## src/rtl/pipeline_hazard_ctrl.sv

```systemverilog
// Hazard and sequencing control for the 5-stage CPU: tracks EX/MEM destinations,
// selects ID operand forwarding, raises load-use/branch stalls and redirects the PC.
module pipeline_hazard_ctrl #(
    parameter int unsigned CNT_W = 16
) (
    input  logic             clk,
    input  logic             rst,
    input  logic [5:0]       id_op,
    input  logic [4:0]       id_rs,
    input  logic [4:0]       id_rt,
    input  logic [4:0]       id_rn,
    input  logic             id_wreg,
    input  logic             id_m2reg,
    input  logic             rsrtequ,
    input  logic             clr_cnt,
    output logic             wpcir,
    output logic             ex_bubble,
    output logic             flush_ifid,
    output logic [1:0]       pcsource,
    output logic [1:0]       fwda,
    output logic [1:0]       fwdb,
    output logic [CNT_W-1:0] stall_cnt,
    output logic [CNT_W-1:0] flush_cnt
);

    typedef enum logic [5:0] {
        OP_RTYPE0 = 6'b000000,
        OP_RTYPE1 = 6'b000001,
        OP_SHIFT  = 6'b000010,
        OP_ADDI   = 6'b000101,
        OP_ANDI   = 6'b001001,
        OP_ORI    = 6'b001010,
        OP_XORI   = 6'b001100,
        OP_LW     = 6'b001101,
        OP_SW     = 6'b001110,
        OP_BEQ    = 6'b001111,
        OP_BNE    = 6'b010000,
        OP_J      = 6'b010010
    } opcode_e;

    typedef enum logic [1:0] {
        FWD_RF   = 2'b00,
        FWD_EX   = 2'b01,
        FWD_MEM  = 2'b10,
        FWD_LOAD = 2'b11
    } fwd_e;

    typedef enum logic [1:0] {
        PC_SEQ    = 2'b00,
        PC_BRANCH = 2'b01,
        PC_JUMP   = 2'b10
    } pcsrc_e;

    logic             ex_v_q, ex_v_d;
    logic             ex_wreg_q, ex_wreg_d;
    logic             ex_m2reg_q, ex_m2reg_d;
    logic [4:0]       ex_rn_q, ex_rn_d;
    logic             mem_v_q, mem_v_d;
    logic             mem_wreg_q, mem_wreg_d;
    logic             mem_m2reg_q, mem_m2reg_d;
    logic [4:0]       mem_rn_q, mem_rn_d;
    logic             id_kill_q, id_kill_d;
    logic [CNT_W-1:0] stall_cnt_q, stall_cnt_d;
    logic [CNT_W-1:0] flush_cnt_q, flush_cnt_d;

    logic legal, uses_rs, uses_rt, is_beq, is_bne, is_j;
    logic id_valid, stall, redirect;
    logic ex_hit_rs, ex_hit_rt, mem_hit_rs, mem_hit_rt;

    always_comb begin
        legal   = 1'b1;
        uses_rs = 1'b0;
        uses_rt = 1'b0;
        is_beq  = 1'b0;
        is_bne  = 1'b0;
        is_j    = 1'b0;
        case (id_op)
            OP_RTYPE0, OP_RTYPE1: begin
                uses_rs = 1'b1;
                uses_rt = 1'b1;
            end
            OP_SHIFT: uses_rt = 1'b1;
            OP_ADDI, OP_ANDI, OP_ORI, OP_XORI, OP_LW: uses_rs = 1'b1;
            OP_SW: begin
                uses_rs = 1'b1;
                uses_rt = 1'b1;
            end
            OP_BEQ: begin
                uses_rs = 1'b1;
                uses_rt = 1'b1;
                is_beq  = 1'b1;
            end
            OP_BNE: begin
                uses_rs = 1'b1;
                uses_rt = 1'b1;
                is_bne  = 1'b1;
            end
            OP_J:    is_j  = 1'b1;
            default: legal = 1'b0;
        endcase
    end

    // Register 0 is hardwired, so a producer targeting it never matches.
    assign ex_hit_rs  = ex_v_q  & ex_wreg_q  & (ex_rn_q  != '0) & (ex_rn_q  == id_rs);
    assign ex_hit_rt  = ex_v_q  & ex_wreg_q  & (ex_rn_q  != '0) & (ex_rn_q  == id_rt);
    assign mem_hit_rs = mem_v_q & mem_wreg_q & (mem_rn_q != '0) & (mem_rn_q == id_rs);
    assign mem_hit_rt = mem_v_q & mem_wreg_q & (mem_rn_q != '0) & (mem_rn_q == id_rt);

    function automatic logic [1:0] fwd_sel(input logic used, input logic ex_hit,
                                           input logic ex_load, input logic mem_hit,
                                           input logic mem_load);
        logic [1:0] sel;
        sel = FWD_RF;
        if (used) begin
            if (ex_hit && !ex_load)
                sel = FWD_EX;
            else if (mem_hit)
                sel = mem_load ? FWD_LOAD : FWD_MEM;
        end
        return sel;
    endfunction

    always_comb begin
        id_valid = legal & ~id_kill_q;
        stall = id_valid &
                ((ex_m2reg_q & ((uses_rs & ex_hit_rs) | (uses_rt & ex_hit_rt))) |
                 ((is_beq | is_bne) & (ex_hit_rs | ex_hit_rt)));
        redirect = id_valid & ~stall &
                   ((is_beq & rsrtequ) | (is_bne & ~rsrtequ) | is_j);

        wpcir      = ~stall;
        ex_bubble  = stall;
        flush_ifid = redirect;
        pcsource   = PC_SEQ;
        if (redirect)
            pcsource = is_j ? PC_JUMP : PC_BRANCH;

        fwda = fwd_sel(id_valid & uses_rs, ex_hit_rs, ex_m2reg_q, mem_hit_rs, mem_m2reg_q);
        fwdb = fwd_sel(id_valid & uses_rt, ex_hit_rt, ex_m2reg_q, mem_hit_rt, mem_m2reg_q);
    end

    always_comb begin
        ex_v_d      = id_valid & ~stall;
        ex_wreg_d   = id_wreg;
        ex_m2reg_d  = id_m2reg;
        ex_rn_d     = id_rn;
        mem_v_d     = ex_v_q;
        mem_wreg_d  = ex_wreg_q;
        mem_m2reg_d = ex_m2reg_q;
        mem_rn_d    = ex_rn_q;
        id_kill_d   = redirect;

        stall_cnt_d = stall_cnt_q;
        flush_cnt_d = flush_cnt_q;
        if (clr_cnt) begin
            stall_cnt_d = '0;
            flush_cnt_d = '0;
        end else begin
            if (stall && (stall_cnt_q != '1))
                stall_cnt_d = stall_cnt_q + CNT_W'(1);
            if (redirect && (flush_cnt_q != '1))
                flush_cnt_d = flush_cnt_q + CNT_W'(1);
        end
    end

    always_ff @(posedge clk or posedge rst) begin
        if (rst) begin
            ex_v_q      <= 1'b0;
            ex_wreg_q   <= 1'b0;
            ex_m2reg_q  <= 1'b0;
            ex_rn_q     <= '0;
            mem_v_q     <= 1'b0;
            mem_wreg_q  <= 1'b0;
            mem_m2reg_q <= 1'b0;
            mem_rn_q    <= '0;
            id_kill_q   <= 1'b0;
            stall_cnt_q <= '0;
            flush_cnt_q <= '0;
        end else begin
            ex_v_q      <= ex_v_d;
            ex_wreg_q   <= ex_wreg_d;
            ex_m2reg_q  <= ex_m2reg_d;
            ex_rn_q     <= ex_rn_d;
            mem_v_q     <= mem_v_d;
            mem_wreg_q  <= mem_wreg_d;
            mem_m2reg_q <= mem_m2reg_d;
            mem_rn_q    <= mem_rn_d;
            id_kill_q   <= id_kill_d;
            stall_cnt_q <= stall_cnt_d;
            flush_cnt_q <= flush_cnt_d;
        end
    end

    assign stall_cnt = stall_cnt_q;
    assign flush_cnt = flush_cnt_q;

endmodule

```

## config.mk

```make
export PLATFORM = ihp-sg13g2
export DESIGN_NAME = pipeline_hazard_ctrl
export DESIGN_NICKNAME = d
export VERILOG_FILES = /design/src/rtl/pipeline_hazard_ctrl.sv
export SDC_FILE = /design/constraint.sdc
export NUM_CORES = 1
export LEC_CHECK = 0
export BUFFER_PORTS_ARGS = -buffer_cell sg13g2_buf_2
export CORE_MARGIN = 20
export CORE_UTILIZATION = 35
export DETAILED_ROUTE_END_ITERATION = 10
export RECOVER_POWER = 50
export SLEW_MARGIN = 15
export SYNTH_ARGS = -nofsm -noshare
export SYNTH_HDL_FRONTEND = slang
export SYNTH_SLANG_ARGS = --single-unit
```

## constraint.sdc

```tcl
create_clock -name clk -period 7.4 [get_ports clk]
set_input_delay 2.22 -clock clk [delete_from_list [all_inputs] [get_ports clk]]
set_output_delay 2.22 -clock clk [all_outputs]
set_load 0.02 [all_outputs]
```

==> impl_metrics.csv, run 1 <==
group,metric,value,unit
status,status,"complete, no violations",
min_path,hold_start,"ex_wreg_q$_DFF_PP0_",
worst_setup_path,timing.critical_path.fanout_max,8,
clocking,cts-root-buf,"buf_4",
power,power_frac_comb,6.0,%
global_route,grt_pass1_vias,2524,
worst_setup_path,endpoint_kind,"output port",
clocking,ctsResizeCount,0,
floorplanning,rows,31,
route,viasPerCell,6.13,
timing,final.setup.tns,0,ps
synthesis,synth-seq-cells,49,
synthesis,synth_top_cell_by_area,"dfrbpq_1",
timing,slew_headroom,86.0,%
clocking,clock_latency,230,ps
worst_setup_path,reg2reg_from,"ex_rn_q[2]$_DFF_PP0_",
timing,drv_fanout,0,
worst_setup_path,reg2regPathDepth,8,
placement,dp_hpwl,8290,µm
route,finalWirelength,10400,µm
layout,fillers,919,
synthesis,yosysWarningCount,1,
global_route,grt_usage,5.50,%
timing,max_freq,175,MHz
power,pwr_density_cell,84.6,nW/µm²
timing,grt_setup_unrepaired,"false",
timing,period_share,77.4,%
clocking,cts_setup_buffers,0,
clocking,clock_sinks,49,
floorplanning,core_area,14200,µm²
run,drv_cap,0,
route,firstDrtPassIters,4,
route,drtAntennaViolNets,0,
worst_setup_path,worstPathCellList,"buf_2 -> buf_1 -> nor2b_2 -> a221oi_1 -> nor4_1 -> a22oi_1 -> nand2b_2 -> nor2_1 -> and3_1 -> buf_2",
layout,seqCellArea,2400,µm²
synthesis,synth_area_leaders,"dfrbpq_1, xor2_1, a21oi_1",
global_route,grt_max_degree,9,
worst_setup_path,r2r_setup_slack,5650,ps
synthesis,synthFlopType,"dfrbpq_1",
synthesis,yosysMostFrequentCell,"dfrbpq_1",
clocking,postCtsHoldBufs,0,
global_route,grt-ovfl-total,0,
worst_setup_path,cpMaxStageDelayCell,"a221oi_1",
timing,slew_violations,0,
worst_setup_path,arrival,3510,ps
min_path,worstHoldPathCells,0,
power,p_clk_share,21.8,%
synthesis,synth_area,5140,µm²
floorplanning,initial_core_util,36.3,%
global_route,grt_pass1_wl,16500,µm
layout,multi_input_area,2570,µm²
worst_setup_path,crit_top_cell,"buf_2",
route,wire_per_inst,25.9,µm
layout,diodes,0,
clocking,clk_pin_slew,50,ps
clocking,htreeDepth,3,
power,p_int,0.419,mW
timing,min_period,5730,ps
clocking,cts_inserted_buffers,9,
layout,area_delta_synth_final,14.9,%
floorplanning,fp.dieH,161,µm
worst_setup_path,slowest_delay,270,ps
worst_setup_path,r2r_end,"flush_cnt[12]$_DFFE_PP0P_",
synthesis,synth_nets,336,
power,p_seq_share,72.3,%
floorplanning,dieWidth,161,µm
layout,drive_gt1_share,17.0,%
worst_setup_path,start_kind,"input pin",
clocking,tritoncts,"done",
worst_setup_path,crit_buf_inv,3,
timing,hold_viol_final,0,
route,drc_errors,0,
timing,max_slew.worst_pin.slew,350,ps
synthesis,synth.avg_cell_area,16.6,µm²
floorplanning,top_level_ports,68,
power,peakVddDrop,659,µV
min_path,hold-path-endpoint,"mem_wreg_q$_DFF_PP0_",
placement,place_congestion,0.507,
synthesis,synthTopCellsByCount,"dfrbpq_1, nor2_1, a21oi_1, nand2_1",
synthesis,synth_cell_type_count,34,
route,drt-initial-drc-count,136,
placement,io_buffers,67,
route,vias,2453,
timing,setup_viol,0,
timing,timing.final.ws_setup,1670,ps
global_route,antenna_found_initial,0,
worst_setup_path,critical_path_required,5180,ps
power,p_sw,0.0807,mW
min_path,min_path_type,"register to register",
floorplanning,tap_cells,0,
synthesis,synth_cells,309,
placement,post-place-ws,1670,ps
power,switching_share,16.1,%
layout,layout.nets,422,
synthesis,seq_area_frac_synth,46.7,%
power,leakage,534,nW
worst_setup_path,path_class,"input pin to output port",
clocking,clockBufferDepth,2,
worst_setup_path,crit_family,"simple AND/OR/NAND/NOR gates",
timing,finClkSkew,3.30,ps
floorplanning,fp.dieArea,26000,µm²
synthesis,synth.top_cell.area_share,46.7,%
state kept, by name (all words and copies together) (netlist names):
| name | count |
|---|---|
| mem_m2reg_q | 1 |
| ex_m2reg_q | 1 |
| id_kill_q | 1 |
| mem_wreg_q | 1 |
| flush_cnt | 16 |
| stall_cnt | 16 |
| mem_rn_q | 5 |
| ex_wreg_q | 1 |
| ex_v_q | 1 |
| ex_rn_q | 5 |
| mem_v_q | 1 |
area by class of cell:
class	instances	share of cell area, %
inverter	12	1.11
sequential	49	40.6
clock buffer	9	2.21
multi-input combinational	237	43.4
clock inverter	7	0.645
timing repair buffer	86	12.0
metal layers:
layer / up-vias / GRT usage (%) / wire (µm)
Metal2: 1119 / 14.6 / 5800
Metal3: 34 / 8.20 / 4430
Metal4: 3 / 0 / 133
Metal1: 1297 / - / -
Metal5: - / 0 / 7
how the worst max path moves through the flow:
stage / start / to / depth (start not counted)
final: id_op[1] / pcsource[1] / 10
after detailed placement: id_op[1] / pcsource[1] / 10
after CTS: id_op[1] / pcsource[1] / 10
after global placement: id_op[1] / pcsource[1] / 9
after floorplan: id_op[3] / ex_bubble / 8
after global routing: id_op[1] / pcsource[1] / 10
power by group through the flow:
stage / sequential (mW) / clock, mW / combinational, mW
floorplan: 0.366 / 0 / 0.0183
global placement: 0.366 / 0 / 0.0291
detailed placement: 0.366 / 0 / 0.0298
CTS: 0.361 / 0.114 / 0.0300
global route: 0.361 / 0.123 / 0.0330
finish: 0.361 / 0.109 / 0.0298
stage by stage:
step           std cells  power [mW]  utilization, %  hold slack, ps  cell area (µm²)
2_1_floorplan        309       0.384               -             203             5140
3_3_place_gp         384       0.395            40.8             222             5780
3_5_place_dp         384       0.396            40.8             222             5780
4_1_cts              400       0.505            42.0             242             5950
5_1_grt              400       0.517            41.7             252             5910
6_report             400       0.500            41.7             238             5910
worst reg2reg max path: stages (launching register included):
cell and delay [ps]:
dfrbpq_1 230, nor4_2 190, a21o_1 190, nand2b_1 90
a221oi_1 90, buf_1 200, nor4_2 260, and4_1 220
mux2_1 160
cell families (layout without fill, tap and decap cells):
group | after synthesis | in the layout | synth area share, %
buf+inv | 23 | 114 | 3.42
compound gates | 46 | 46 | 9.10
flops | 49 | 49 | 46.7
mux | 10 | 10 | 3.53
xor+xnor | 27 | 27 | 7.62
simple gates | 154 | 154 | 29.7
cell usage in the layout (no fill, tap or decap), drive strengths merged:
master,n
nor2b,15
nand3b,5
or3,9
a22oi,3
xnor2,13
dfrbpq,49
mux2,10
a21oi,24
nor3,13
o21ai,11
and2,10
and4,10
a21o,5
buf,95
nand2,21
and3,2
nor4,15
xor2,14
inv,19
nor2,27
nand4,3
nand3,11
or2,7
a221oi,3
nand2b,6
Power figures use the tool's default switching activity.
==> run 2, diff against run 1 <==
==> constraint.sdc (replaced) <==
create_clock -name clk -period 5 [get_ports clk]
set_input_delay 1.5 -clock clk [delete_from_list [all_inputs] [get_ports clk]]
set_output_delay 1.5 -clock clk [all_outputs]
set_load 0.02 [all_outputs]
==> run 2 against run 1 <==
Worst setup slack lost 990 ps. Clock skew grew 0.67 ps. First-iteration DRC count shrank 18%. Power grew 48%. Clock-buffer cell count is the same. Clock power grew 48%. Critical path type unchanged. Highest routed layer unchanged.
==> impl_metrics.csv, run 2 (synthesis results as in run 1) <==
group,metric,value,unit
status,status,"complete, no violations",
clocking,tritoncts,"done",
min_path,min_path_type,"register to register",
route,wire_per_inst,25.7,µm
floorplanning,top_level_ports,68,
power,p_sw,0.120,mW
route,firstDrtPassIters,4,
route,finalWirelength,10300,µm
power,peakVddDrop,1190,µV
clocking,cts_inserted_buffers,9,
floorplanning,fp.dieArea,26000,µm²
power,pwr_density_cell,125,nW/µm²
timing,slew_violations,0,
timing,grt_setup_unrepaired,"false",
timing,min_period,4310,ps
power,p_seq_share,72.3,%
clocking,clock_sinks,49,
timing,hold_viol_final,0,
worst_setup_path,crit_top_cell,"buf_2",
power,leakage,534,nW
global_route,grt_pass1_wl,16400,µm
clocking,clockBufferDepth,2,
timing,setup_viol,0,
clocking,ctsResizeCount,0,
timing,period_share,86.3,%
worst_setup_path,arrival,2810,ps
floorplanning,rows,31,
run,drv_cap,0,
worst_setup_path,endpoint_kind,"output port",
layout,drive_gt1_share,16.8,%
route,drtAntennaViolNets,0,
layout,layout_commonest_cell,"dfrbpq_1",
timing,finClkSkew,3.96,ps
route,drc_errors,0,
worst_setup_path,timing.critical_path.fanout_max,8,
power,switching_share,16.2,%
worst_setup_path,critical_path_required,3500,ps
route,wl_metal3,4350,µm
global_route,grt_pass1_vias,2558,
power,power_frac_comb,6.0,%
placement,dp_hpwl,8230,µm
global_route,grt_usage,5.51,%
power,p_total,0.740,mW
layout,area_delta_synth_final,14.9,%
route,wl_metal4,219,µm
timing,max_freq,232,MHz
worst_setup_path,path_class,"input pin to output port",
global_route,grt-ovfl-total,0,
clocking,cts-root-buf,"buf_4",
clocking,cts_setup_buffers,0,
placement,place_congestion,0.507,
layout,final_cell_mix,"dfrbpq_1, buf_2, buf_1, nor2_1, a21oi_1",
floorplanning,core_area,14200,µm²
route,drt-initial-drc-count,111,
floorplanning,initial_core_util,36.3,%
timing,max_slew.worst_pin.slew,335,ps
worst_setup_path,worstPathCellList,"buf_2 -> buf_1 -> nor2b_2 -> a221oi_1 -> nor4_1 -> a22oi_1 -> nand2b_2 -> nor2_1 -> and3_1 -> buf_2",
timing,slew_headroom,86.6,%
power,p_int,0.620,mW
power,p_clk_share,21.8,%
global_route,grt_max_degree,9,
timing,final.setup.tns,0,ps
global_route,antenna_found_initial,0,
route,vias,2475,
clocking,clock_latency,230,ps
clocking,clk_pin_slew,50,ps
worst_setup_path,cpMaxStageDelayCell,"a221oi_1",
clocking,htreeDepth,3,
layout,layout.nets,422,
route,viasPerCell,6.19,
worst_setup_path,start_kind,"input pin",
route,wl_metal2,5690,µm
worst_setup_path,slowest_delay,280,ps
layout,diodes,0,
placement,io_buffers,67,
floorplanning,tap_cells,0,
floorplanning,fp.dieH,161,µm
clocking,postCtsHoldBufs,0,
floorplanning,dieWidth,161,µm
timing,drv_fanout,0,
## run 2: changes by cell type in the layout (fill, tap and decap cells not counted)
cell	before	now
buf_2	46	45
buf_1	40	41
## run 2: critical path, delay by kind of cell
family                 cells  cell delay [ps]
buffers and inverters      3              290
AOI/OAI and AO/OA          2              430
and+or+nand+nor            5              590
## run 2: worst paths after layout
| kind | startpoint | end | slack (ps) | cells after the start |
|---|---|---|---|---|
| hold reg to reg | ex_wreg_q$_DFF_PP0_ | mem_wreg_q$_DFF_PP0_ | 230 | 0 |
| setup / recovery | id_op[1] | pcsource[1] | 690 | 10 |
| min in group asynchronous | rst | stall_cnt[6]$_DFFE_PP0P_ | 1550 | 2 |
| setup reg to reg | ex_rn_q[2]$_DFF_PP0_ | flush_cnt[12]$_DFFE_PP0P_ | 3280 | 8 |
| hold / removal | ex_wreg_q$_DFF_PP0_ | mem_wreg_q$_DFF_PP0_ | 230 | 0 |
| max in group asynchronous | rst | id_kill_q$_DFF_PP0_ | 2760 | 5 |
## run 2: power by group through the flow
stage	Combinational (mW)	Sequential (mW)	Clock [mW]
3_5_place_dp	0.0441	0.542	0
2_1_floorplan	0.0270	0.541	0
6_report	0.0442	0.535	0.161
4_1_cts	0.0442	0.535	0.166
3_3_place_gp	0.0431	0.542	0
5_1_grt	0.0489	0.534	0.181
## run 2: per-layer routing
metal | track usage (%) | vias to the layer above | part of all wire [%]
Metal1 | - | 1303 | -
Metal2 | 14.6 | 1126 | 55
Metal3 | 8.21 | 44 | 42
Metal4 | 0 | 2 | 2.1
Metal5 | 0 | - | 0.23
## run 2: metrics by stage
step           hold slack [ps]  instance area (µm²)  utilization (%)  cells  setup slack (ps)
5_1_grt                    246                 5910             41.7    400               601
4_1_cts                    235                 5950             42.0    400               684
6_report                   232                 5910             41.7    400               686
3_5_place_dp               222                 5780             40.8    384               680
2_1_floorplan              203                 5140                -    309               893
3_3_place_gp               222                 5780             40.8    384               756
## run 2: cell type report
type / count / area (µm²)
Clock inverter: 7 / 38.1
Inverter: 12 / 65.3
Multi-Input combinational cell: 237 / 2570
Sequential cell: 49 / 2400
Timing Repair Buffer: 86 / 706
Fill cell: 908 / 8270
Clock buffer: 9 / 131
==> run 3, diff against run 2 <==
--- a/config.mk
+++ b/config.mk
@@ -9,6 +9,7 @@
 export CORE_MARGIN = 20
 export CORE_UTILIZATION = 35
 export DETAILED_ROUTE_END_ITERATION = 10
+export PLACE_DENSITY = 0.7
 export RECOVER_POWER = 50
 export SLEW_MARGIN = 15
 export SYNTH_ARGS = -nofsm -noshare
==> run 3 against run 2 <==
Clock-buffer cell count stayed put. Flip-flop and latch count is the same. First-iteration DRC count is 20% higher. Hold slack got worse by 2.3 ps. Non-clock buffer count up 1. Sequential power barely moved. Clock skew increased by 1.0 ps. Maximum frequency up 0.56%. Critical endpoint unchanged. Largest cell class unchanged.
==> impl_metrics.csv, run 3 (synthesis results as in run 1) <==
group,metric,value,unit
status,status,"complete, no violations",
min_path,hold_start,"ex_wreg_q$_DFF_PP0_",
route,vias,2399,
floorplanning,initial_core_util,36.3,%
floorplanning,tap_cells,0,
clocking,cts-root-buf,"buf_4",
timing,drv_fanout,0,
timing,max_freq,233,MHz
placement,postPlaceCellArea,5790,µm²
layout,layout.nets,423,
timing,max_slew.worst_pin.slew,358,ps
clocking,postCtsHoldBufs,0,
timing,grt_setup_unrepaired,"false",
route,finalWirelength,10100,µm
worst_setup_path,arrival,2790,ps
layout,area_delta_synth_final,14.7,%
worst_setup_path,crit_start,"id_op[1]",
route,viasPerCell,5.98,
clocking,ctsResizeCount,0,
layout,diodes,0,
floorplanning,fp.dieArea,26000,µm²
clocking,clk_pin_slew,50,ps
global_route,grt-ovfl-total,0,
timing,period_share,85.8,%
placement,post-place-ws,721,ps
worst_setup_path,start_kind,"input pin",
floorplanning,top_level_ports,68,
route,drt-initial-drc-count,133,
global_route,grt_pass1_vias,2416,
power,pwr_density_cell,125,nW/µm²
floorplanning,fp.dieH,161,µm
worst_setup_path,crit_top_cell,"buf_2",
worst_setup_path,endpoint_kind,"output port",
timing,setup_viol,0,
power,p_total,0.736,mW
worst_setup_path,slowest_delay,260,ps
min_path,min_path_type,"register to register",
clocking,tritoncts,"done",
timing,slew_headroom,85.7,%
worst_setup_path,timing.critical_path.fanout_max,8,
clocking,htreeDepth,3,
layout,final_cell_mix,"buf_1, dfrbpq_1, buf_2, nor2_1, a21oi_1",
layout,drive_gt1_share,14.7,%
floorplanning,core_area,14200,µm²
timing,hold_slack,229,ps
route,firstDrtPassIters,4,
worst_setup_path,path_class,"input pin to output port",
timing,finClkSkew,4.97,ps
clocking,clockBufferDepth,2,
worst_setup_path,critical_path_required,3500,ps
layout,layout_commonest_cell,"buf_1",
floorplanning,dieWidth,161,µm
placement,io_buffers,67,
timing,final.setup.tns,0,ps
clocking,cts_inserted_buffers,9,
worst_setup_path,cpMaxStageDelayCell,"a221oi_1",
timing,min_period,4290,ps
clocking,clock_latency,230,ps
power,leakage,536,nW
timing,slew_violations,0,
placement,place_congestion,0.505,
placement,dp_hpwl,8250,µm
clocking,cts_setup_buffers,0,
run,drv_cap,0,
floorplanning,rows,31,
layout,fin_area,5900,µm²
global_route,antenna_found_initial,0,
global_route,grt_usage,5.29,%
route,drtAntennaViolNets,0,
layout,final_cells,401,
timing,hold_viol_final,0,
route,drc_errors,0,
placement,place_inst,385,
worst_setup_path,worstPathCellList,"buf_2 -> buf_1 -> nor2b_2 -> a221oi_1 -> nor4_1 -> a22oi_1 -> nand2b_2 -> nor2_1 -> and3_1 -> buf_2",
global_route,grt_max_degree,9,
worst_setup_path,reg2reg_from,"ex_rn_q[1]$_DFF_PP0_",
layout,final_core_util,41.6,%
clocking,clock_sinks,49,
global_route,grt_pass1_wl,15600,µm
timing,timing.final.ws_setup,710,ps
route,wire_per_inst,25.3,µm
power,peakVddDrop,1240,µV
## run 3: worst paths after layout
kind	endpoint	slack (ps)	cells past startpoint
worst max-delay path	pcsource[1]	710	10
worst min register to register	mem_wreg_q$_DFF_PP0_	230	0
max in group asynchronous	flush_cnt[7]$_DFFE_PP0P_	2640	6
worst min-delay path	mem_wreg_q$_DFF_PP0_	230	0
worst max register to register	flush_cnt[12]$_DFFE_PP0P_	3230	8
min in group asynchronous	ex_v_q$_DFF_PP0_	1480	2
## run 3: metal layers
layer   GRT usage [%]  routed length [µm]
Metal5              0                   0
Metal4              0                 152
Metal3           7.77                4210
Metal2           14.2                5770
## run 3: where the power goes
part           internal, mW  switching, mW  total (mW)
Combinational        0.0186         0.0255      0.0442
Clock                0.0705         0.0862       0.157
Sequential            0.531        0.00410       0.535
## run 3: final cells by class
class | count | area [µm²]
fill | 901 | 8270
sequential | 49 | 2400
clock inverter | 7 | 38.1
clock buffer | 9 | 131
inverter | 12 | 65.3
timing repair buffer | 87 | 699
multi-input combinational | 237 | 2570
## run 3: worst max-delay path: cells and delay by family
kind	cells	cell delay [ps]
AO/OA/AOI/OAI	2	400
buffers and inverters	3	290
AND/OR/NAND/NOR	5	600
